**config.mk**
```make
export PLATFORM = ihp-sg13g2
export DESIGN_NAME = mandelbrot_iter_engine
export DESIGN_NICKNAME = d
export VERILOG_FILES = /design/src/rtl/mandelbrot_pkg.sv /design/src/rtl/mandelbrot_step_dp.sv /design/src/rtl/mandelbrot_iter_engine.sv
export SDC_FILE = /design/constraint.sdc
export NUM_CORES = 1
export LEC_CHECK = 0
export BUFFER_PORTS_ARGS = -buffer_cell sg13g2_buf_2
export CORE_MARGIN = 22
export CORE_UTILIZATION = 45
export CTS_BUF_LIST = sg13g2_buf_4 sg13g2_buf_8
export CTS_CLUSTER_SIZE = 8
export DETAILED_ROUTE_END_ITERATION = 10
export GPL_ROUTABILITY_DRIVEN = 0
export SYNTH_ARGS = -nofsm -noshare
export SYNTH_HDL_FRONTEND = slang
export SYNTH_SLANG_ARGS = --single-unit
```
**constraint.sdc**
```tcl
create_clock -name clk -period 6.8 [get_ports clk]
set_input_delay 1.36 -clock clk [delete_from_list [all_inputs] [get_ports clk]]
set_output_delay 1.36 -clock clk [all_outputs]
set_load 0.02 [all_outputs]
```
**src/rtl/mandelbrot_pkg.sv**
```systemverilog
// Shared constants for the Mandelbrot iteration engine:
// mode codes, FSM state encoding and the escape threshold.
package mandelbrot_pkg;

  localparam logic [1:0] MODE_MANDEL = 2'd0;
  localparam logic [1:0] MODE_JULIA  = 2'd1;
  localparam logic [1:0] MODE_SHIP   = 2'd2;

  typedef enum logic [1:0] {
    IDLE = 2'd0,
    MUL  = 2'd1,
    UPD  = 2'd2,
    DONE = 2'd3
  } state_t;

  // 4.0 in the 4.(2W-4) product format
  function automatic logic [127:0] FOUR(input int unsigned w);
    return 128'd4 << (2 * w - 4);
  endfunction

endpackage

```
**src/rtl/mandelbrot_step_dp.sv**
```systemverilog
// Combinational update step: next z from registered products,
// plus the magnitude-escape and overflow flags.
module mandelbrot_step_dp
  import mandelbrot_pkg::*;
#(
  parameter int WIDTH = 8
) (
  input  logic signed [2*WIDTH-1:0] i_m1,
  input  logic signed [2*WIDTH-1:0] i_m2,
  input  logic signed [2*WIDTH-1:0] i_m3,
  input  logic signed [WIDTH-1:0]   i_cr,
  input  logic signed [WIDTH-1:0]   i_ci,
  output logic signed [WIDTH-1:0]   o_nzr,
  output logic signed [WIDTH-1:0]   o_nzi,
  output logic                      o_size,
  output logic                      o_ovf
);

  localparam logic [2*WIDTH:0] L_FOUR =
    (2*WIDTH+1)'(FOUR(WIDTH));

  logic [2*WIDTH:0]        w_sum;
  logic signed [2*WIDTH:0] w_diff;
  logic signed [2*WIDTH:0] w_m3e;
  logic signed [WIDTH+2:0] w_nzr;
  logic signed [WIDTH+3:0] w_nzi;

  assign w_sum  = {1'b0, i_m1} + {1'b0, i_m2};
  assign w_diff = {i_m1[2*WIDTH-1], i_m1}
                - {i_m2[2*WIDTH-1], i_m2};
  assign w_m3e  = {i_m3[2*WIDTH-1], i_m3};

  // shift by W-3 on zr*zi yields 2*zr*zi
  assign w_nzr = (WIDTH+3)'(w_diff >>> (WIDTH-2))
               + {{3{i_cr[WIDTH-1]}}, i_cr};
  assign w_nzi = (WIDTH+4)'(w_m3e >>> (WIDTH-3))
               + {{4{i_ci[WIDTH-1]}}, i_ci};

  assign o_size = w_sum > L_FOUR;
  assign o_ovf  =
    !((&w_nzr[WIDTH+2:WIDTH-1]) || !(|w_nzr[WIDTH+2:WIDTH-1])) ||
    !((&w_nzi[WIDTH+3:WIDTH-1]) || !(|w_nzi[WIDTH+3:WIDTH-1]));

  assign o_nzr = w_nzr[WIDTH-1:0];
  assign o_nzi = w_nzi[WIDTH-1:0];

endmodule

```
**src/rtl/mandelbrot_iter_engine.sv**
```systemverilog
// Per-pixel z = z^2 + c iteration engine with valid/ready I/O.
// Define BURNING_SHIP_EN to enable mode 2 (abs of z before squaring).
module mandelbrot_iter_engine
  import mandelbrot_pkg::*;
#(
  parameter int WIDTH      = 8,
  parameter int ITER_WIDTH = 8
) (
  input  logic                  clk,
  input  logic                  rst,
  input  logic                  in_valid,
  output logic                  in_ready,
  input  logic [1:0]            in_mode,
  input  logic [WIDTH-1:0]      in_pr,
  input  logic [WIDTH-1:0]      in_pi,
  input  logic [WIDTH-1:0]      julia_cr,
  input  logic [WIDTH-1:0]      julia_ci,
  input  logic [ITER_WIDTH-1:0] max_iter,
  output logic                  out_valid,
  input  logic                  out_ready,
  output logic [ITER_WIDTH-1:0] out_iter,
  output logic                  out_escaped,
  output logic                  busy
);

  state_t r_state, w_next;

  logic signed [WIDTH-1:0]   r_zr, r_zi, r_cr, r_ci;
  logic signed [2*WIDTH-1:0] r_m1, r_m2, r_m3;
  logic [ITER_WIDTH-1:0]     r_iter, r_max, r_out_iter;
  logic                      r_out_esc;

  logic signed [WIDTH-1:0] w_ar, w_ai, w_nzr, w_nzi;
  logic                    w_size, w_ovf, w_last;
  logic [ITER_WIDTH-1:0]   w_iter_inc;

`ifdef BURNING_SHIP_EN
  logic r_ship;

  function automatic logic signed [WIDTH-1:0] f_abs(
    input logic signed [WIDTH-1:0] a
  );
    if (a == {1'b1, {(WIDTH-1){1'b0}}})
      return {1'b0, {(WIDTH-1){1'b1}}};
    return a[WIDTH-1] ? -a : a;
  endfunction

  assign w_ar = r_ship ? f_abs(r_zr) : r_zr;
  assign w_ai = r_ship ? f_abs(r_zi) : r_zi;
`else
  assign w_ar = r_zr;
  assign w_ai = r_zi;
`endif

  mandelbrot_step_dp #(.WIDTH(WIDTH)) u_dp (
    .i_m1   (r_m1),
    .i_m2   (r_m2),
    .i_m3   (r_m3),
    .i_cr   (r_cr),
    .i_ci   (r_ci),
    .o_nzr  (w_nzr),
    .o_nzi  (w_nzi),
    .o_size (w_size),
    .o_ovf  (w_ovf)
  );

  assign w_iter_inc = r_iter + ITER_WIDTH'(1);
  assign w_last     = (w_iter_inc == r_max);

  always_ff @(posedge clk or posedge rst) begin
    if (rst) r_state <= IDLE;
    else     r_state <= w_next;
  end

  always_comb begin
    w_next = r_state;
    unique case (r_state)
      IDLE:
        if (in_valid)
          w_next = (max_iter == '0) ? DONE : MUL;
      MUL: w_next = UPD;
      UPD:
        w_next = (w_size || w_ovf || w_last) ? DONE : MUL;
      DONE:
        if (out_ready) w_next = IDLE;
      default: w_next = IDLE;
    endcase
  end

  always_ff @(posedge clk or posedge rst) begin
    if (rst) begin
      r_zr       <= '0;
      r_zi       <= '0;
      r_cr       <= '0;
      r_ci       <= '0;
      r_m1       <= '0;
      r_m2       <= '0;
      r_m3       <= '0;
      r_iter     <= '0;
      r_max      <= '0;
      r_out_iter <= '0;
      r_out_esc  <= 1'b0;
`ifdef BURNING_SHIP_EN
      r_ship     <= 1'b0;
`endif
    end else begin
      unique case (r_state)
        IDLE: if (in_valid) begin
          r_iter <= '0;
          r_max  <= max_iter;
          if (in_mode == MODE_JULIA) begin
            r_zr <= in_pr;
            r_zi <= in_pi;
            r_cr <= julia_cr;
            r_ci <= julia_ci;
          end else begin
            r_zr <= '0;
            r_zi <= '0;
            r_cr <= in_pr;
            r_ci <= in_pi;
          end
`ifdef BURNING_SHIP_EN
          r_ship <= (in_mode == MODE_SHIP);
`endif
          if (max_iter == '0) begin
            r_out_iter <= '0;
            r_out_esc  <= 1'b0;
          end
        end
        MUL: begin
          r_m1 <= (2*WIDTH)'(w_ar) * (2*WIDTH)'(w_ar);
          r_m2 <= (2*WIDTH)'(w_ai) * (2*WIDTH)'(w_ai);
          r_m3 <= (2*WIDTH)'(w_ar) * (2*WIDTH)'(w_ai);
        end
        UPD:
          if (w_size || w_ovf) begin
            r_out_iter <= r_iter;
            r_out_esc  <= 1'b1;
          end else if (w_last) begin
            r_out_iter <= r_max;
            r_out_esc  <= 1'b0;
          end else begin
            r_zr   <= w_nzr;
            r_zi   <= w_nzi;
            r_iter <= w_iter_inc;
          end
        default: ;
      endcase
    end
  end

  assign in_ready    = (r_state == IDLE);
  assign out_valid   = (r_state == DONE);
  assign busy        = (r_state != IDLE);
  assign out_iter    = r_out_iter;
  assign out_escaped = r_out_esc;

endmodule

```
==> results of run 1 <==
layer usage:
metal   GRT usage [%]  wire length, um  vias up
Metal1              -                -     7248
Metal2          21.37            27080     6674
Metal3          13.98            24180      517
Metal4         0.2535             2769       12
Metal5              0              136        -
stage by stage:
| stage | area (sq um) | hold slack, ns | setup slack, ns | util (%) | cells |
|---|---|---|---|---|---|
| after floorplan | 25330 | 0.2710 | 3.544 | - | 2110 |
| after global placement | 24420 | 0.2864 | 3.491 | 43.95 | 2102 |
| after detailed placement | 24420 | 0.2848 | 3.328 | 43.95 | 2102 |
| after CTS | 24900 | 0.2946 | 3.310 | 44.81 | 2133 |
| after global routing | 24900 | 0.3148 | 2.912 | 44.81 | 2133 |
| final | 24900 | 0.2912 | 3.242 | 44.81 | 2133 |
critical path, stage by stage (launching register included):
cell and delay (ns):
dfrbpq_1 0.24, xor2_1 0.18, nor2_1 0.07, a221oi_1 0.39, o21ai_1 0.16, o21ai_1 0.19, a22oi_1 0.19, a21oi_2 0.11
xnor2_1 0.19, a21oi_2 0.11, nor4_2 0.22, o21ai_1 0.15, and4_1 0.18, nor3_2 0.20, buf_1 0.25, buf_1 0.21
buf_1 0.24, nand2_1 0.09, o21ai_1 0.04
registers in the layout, summed over array words and instances (netlist names):
register and cells:
r_ci 8, r_zr 8, r_cr 8, r_state 2, r_iter 8, out_iter 8
out_escaped 1, r_m1 14, r_m3 11, r_max 8, r_m2 14, r_zi 8
placed cells by master, fill, tap and decap left out, types with 49 or more instances in the layout:
cell      instances
a21oi_1         125
dfrbpq_1         98
xor2_1           68
and2_1           67
inv_1            81
nand3_1          74
buf_1           179
o21ai_1         250
mux2_1           49
a22oi_1          81
buf_2            57
nand2_1         245
xnor2_1         176
nand2b_1         51
nor2_1          173
worst paths after layout:
path | from | slack (ns) | endpoint | cells past startpoint
min reg2reg | out_escaped | 0.29 | out_escaped | 2
max in group asynchronous | rst | 4.46 | r_m1[8] | 6
max reg2reg | r_m1[3] | 3.24 | r_zr[1] | 18
min in group asynchronous | rst | 1.59 | r_cr[3] | 3
max | r_m1[3] | 3.24 | r_zr[1] | 18
min | out_escaped | 0.29 | out_escaped | 2
logic make-up after synthesis:
family / after synthesis / share of synthesized area [%]
AND/OR/NAND/NOR: 843 / 28.57
AO/OA/AOI/OAI: 561 / 22.59
buffers and inverters: 314 / 12.31
XOR/XNOR: 244 / 13.99
flip-flops: 98 / 18.96
multiplexers: 50 / 3.590
final cells by class:
type | instances | area (sq um) | area share [%]
clock buffer | 17 | 401.0 | 1.610
timing repair buffer | 236 | 1816 | 7.294
sequential | 98 | 4801 | 19.28
clock inverter | 14 | 76.20 | 0.3061
multi-input combinational | 1698 | 17410 | 69.91
inverter | 70 | 397.4 | 1.596
==> flow_metrics.py, run 1 <==
metrics = {
    "outcome": {
        "status": "finished with violations",
        "violations": "fanout limit",
    },
    "critical_path": {
        "cp-start-kind": "flip-flop",
        "cp.required_ns": 6.91,
        "cp.arrival_ns": 3.67,
        "cp_max_fo": 8,
        "crit_type": "flip-flop to flip-flop",
        "crit_path_end_kind": "flip-flop",
    },
    "synthesis": {
        "yosys.area.top_type": "dfrbpq_1",
        "synth_cells": 2110,
        "avgSynthCellArea_sq_um": 12.00,
        "synthMostInstantiatedCell": "o21ai_1",
        "synthTopCellsByArea": "dfrbpq_1 (19%), xnor2_1 (10%), o21ai_1 (9.0%)",
        "yosys_register_bits": 98,
        "synth-seq-area-share_pct": 18.96,
        "syn_area_sq_um": 25330,
        "synthDominantCellAreaShare_pct": 18.96,
        "synth_common_cells": "o21ai_1 (250), nand2_1 (245), xnor2_1 (176)",
        "synth_warnings": 1,
        "synth_nets": 2156,
        "synth_ff_type": "dfrbpq_1",
        "synth_cell_types": 39,
    },
    "sta": {
        "fin_skew_ns": 0.009239,
        "fin_crit_ns": 3.558,
        "drv_fanout": 1,
        "maxClockFrequency_ghz": 0.2810,
        "tns_ns": 0,
        "rsz0062_at_grt": "no",
        "hold_viol": 0,
        "finalCritPeriodShare_pct": 52.33,
        "setup_viol": 0,
        "maxSlewViolCount": 0,
        "relSlewSlack_pct": 81.40,
        "worst_slew_pin_slew_ns": 0.4663,
    },
    "global_routing": {
        "grt_pass1_wl_um": 84780,
        "gr-usage-all-layers_pct": 8.702,
        "antenna_found_initial": 0,
        "grt_max_degree": 17,
        "overflow": 0,
        "grt_pass1_vias": 13414,
    },
    "final_layout": {
        "fillCellCount": 3550,
        "drive_above_1_share_pct": 5.251,
        "diodes": 0,
        "final_net_count": 2167,
        "syn_to_final_growth_pct": -1.684,
    },
    "clock_tree": {
        "ctsHtreeMaxLevel": 4,
        "cts_tree": "done",
        "clk_path_buf_depth": 2,
        "cts-resized-gates": 0,
        "clk_pin_slew_ns": 0.04,
        "clkLatencyLatePin_ns": 0.24,
        "holdBufCountCts": 0,
        "cts_buffers": 17,
        "clockRootBuffer": "buf_8",
        "cts_setup_buffers": 0,
        "cts.sinks": 98,
    },
    "route": {
        "vias": 14451,
        "postRouteAntennaNets": 0,
        "routed_wl_um": 54170,
        "viasPerCell": 6.775,
        "drtIter0Drc": 907,
        "drt_first_pass_iters": 5,
        "detail_route.wl_per_cell_um": 25.39,
        "drc_errors": 0,
    },
    "die": {
        "core_sq_um": 55570,
        "dieHeight_um": 281.2,
        "taps": 0,
        "num_rows": 62,
        "ios": 58,
        "start_util_pct": 45.57,
        "die-width_um": 281.2,
        "die_area_sq_um": 79090,
    },
    "run": {
        "maxCapViolations": 0,
    },
    "min_path": {
        "hp-class": "flip-flop to flip-flop",
    },
    "place": {
        "io_buffers": 57,
        "hpwlAfterDp_um": 44970,
    },
}
Power of run 1 is left out: the tool's default activity adds up to more than one toggle a clock period on the data nets, which glitch-free logic cannot reach.
==> run 2: changes to the inputs <==
Clock period 6.8 ns to 3.11 ns, I/O delays scaled along.
==> flow_metrics.py, run 2 (same netlist as run 1, synthesis figures left out) <==
metrics = {
    "final_layout": {
        "top_regs": "r_m1 (14), r_m2 (14), r_m3 (11)",
        "syn_to_final_growth_pct": 1.075,
        "final_cell_mix": "o21ai_1 (250), nand2_1 (244), buf_1 (217), xnor2_1 (176), nor2_1 (172)",
        "fin_util_pct": 46.06,
        "final_net_count": 2244,
        "fin_cells": 2210,
        "finalInstanceArea_sq_um": 25600,
        "diodes": 0,
        "layout_commonest_cell": "o21ai_1",
        "drive_above_1_share_pct": 6.968,
        "fillCellCount": 3600,
    },
    "sta": {
        "worst_slew_pin_slew_ns": 0.3794,
        "maxSlewViolCount": 0,
        "setup_viol": 0,
        "maxClockFrequency_ghz": 0.3426,
        "drv_fanout": 1,
        "hold_viol": 0,
        "fin_crit_ns": 2.919,
        "fin_skew_ns": 0.008710,
        "finalCritPeriodShare_pct": 93.86,
        "worst_slack_ns": 0.1909,
        "relSlewSlack_pct": 84.87,
        "rsz0062_at_grt": "yes",
    },
    "route": {
        "dr_wl_metal3_um": 25310,
        "drt_first_pass_iters": 5,
        "postRouteAntennaNets": 0,
        "detail_route.wl_per_cell_um": 25.19,
        "drtIter0Drc": 898,
        "routed_wl_um": 55670,
        "route.metal4.wl_um": 2207,
        "drc_errors": 0,
        "vias": 14530,
        "viasPerCell": 6.575,
        "metal2Wirelength_um": 28080,
    },
    "place": {
        "hpwlAfterDp_um": 46190,
        "pre_cts_slack_ns": 0.02047,
        "place_inst": 2155,
        "io_buffers": 57,
        "place_area_sq_um": 24880,
    },
    "die": {
        "dieHeight_um": 281.2,
        "num_rows": 62,
        "ios": 58,
        "start_util_pct": 45.57,
        "die_area_sq_um": 79090,
        "core_sq_um": 55570,
        "taps": 0,
        "die-width_um": 281.2,
    },
    "clock_tree": {
        "clk_path_buf_depth": 2,
        "clkLatencyLatePin_ns": 0.24,
        "ctsHtreeMaxLevel": 4,
        "clk_pin_slew_ns": 0.04,
        "cts_buffers": 17,
        "clockRootBuffer": "buf_8",
        "cts_tree": "done",
        "holdBufCountCts": 0,
        "cts.sinks": 98,
    },
    "outcome": {
        "violations": "fanout limit",
        "status": "finished with violations",
    },
    "run": {
        "maxCapViolations": 0,
    },
    "critical_path": {
        "crit_type": "flip-flop to flip-flop",
        "critical_path_buf_inv_count": 5,
        "cp_max_fo": 7,
        "crit_slowest_cell": "dfrbpq_1",
        "critPathMostFrequentCell": "a21oi_2",
        "crit_path_end_kind": "flip-flop",
        "critical-path-top-delay-family": "compound AO/OA/AOI/OAI gates",
        "cp-start-kind": "flip-flop",
        "cp.required_ns": 3.22,
        "path_cells": "xor2_1 > nor2_1 > a221oi_1 > buf_2 > o21ai_1 > o21ai_1 > a22oi_1 > buf_1 > a21oi_2 > xnor2_1 > a21oi_2 > nor4_2 > o21ai_1 > buf_1 > a21oi_2 > nor3_2 > buf_2 > buf_1 > a221oi_1 > a21oi_2",
        "cp.arrival_ns": 3.03,
        "slowest_delay_ns": 0.23,
    },
    "global_routing": {
        "antenna_found_initial": 0,
        "gr-usage-all-layers_pct": 8.826,
        "grt_pass1_vias": 13762,
        "grt_max_degree": 17,
        "grt_pass1_wl_um": 86440,
        "overflow": 0,
    },
    "min_path": {
        "hp-class": "flip-flop to flip-flop",
    },
}
[run 2: cell count changes in the layout (fill, tap and decap cells not counted), sizes merged]
| cell | change |
|---|---|
| buf | +77 |
[run 2: timing repair]
item	CTS	global route
resized for setup	1	10
pin swaps	1	13
setup buffers	2	22
endpoints found under the setup margin	4	41
[run 2: metal layers]
metal	vias to the layer above	share of wire [%]	global-route usage, %
Metal4	6	4.0	0.06472
Metal3	434	45	14.55
Metal5	-	0.13	0
Metal1	7413	-	-
Metal2	6677	50	21.39
[run 2: final cells by class]
type	instances	area (sq um)	share of cell area, %
clock buffers	17	401.0	1.566
clock inverters	14	76.20	0.2977
inverters	70	397.4	1.552
multi-input cells	1698	17420	68.04
flip-flops and latches	98	4801	18.76
repair buffers	313	2506	9.789
[run 2: per-stage QoR]
stage               setup TNS [ns]  hold slack, ns
floorplan                        0          0.2710
global placement                 0          0.2857
detailed placement               0          0.2878
CTS                              0          0.2972
global route              -0.02895          0.3224
finish                           0          0.2939
[run 2: final timing paths]
kind	endpoint	slack (ns)	cells past startpoint	start
worst max-delay path	r_zr[7]	0.19	20	r_m1[3]
worst min-delay path	out_escaped	0.29	2	out_escaped
worst max register to register	r_zr[7]	0.19	20	r_m1[3]
worst min register to register	out_escaped	0.29	2	out_escaped
max in group asynchronous	r_zi[3]	1.54	5	rst
min in group asynchronous	r_cr[1]	0.81	2	rst
[run 2: worst register-to-register path, stage delays in order (launching register included)]
cell and delay (ns):
dfrbpq_1 0.23, xor2_1 0.18, nor2_1 0.07, a221oi_1 0.13, buf_2 0.12, o21ai_1 0.08
o21ai_1 0.16, a22oi_1 0.14, buf_1 0.11, a21oi_2 0.07, xnor2_1 0.18, a21oi_2 0.11
nor4_2 0.22, o21ai_1 0.16, buf_1 0.11, a21oi_2 0.14, nor3_2 0.12, buf_2 0.11
buf_1 0.07, a221oi_1 0.20, a21oi_2 0.06
Power of run 2 is left out for the same reason.
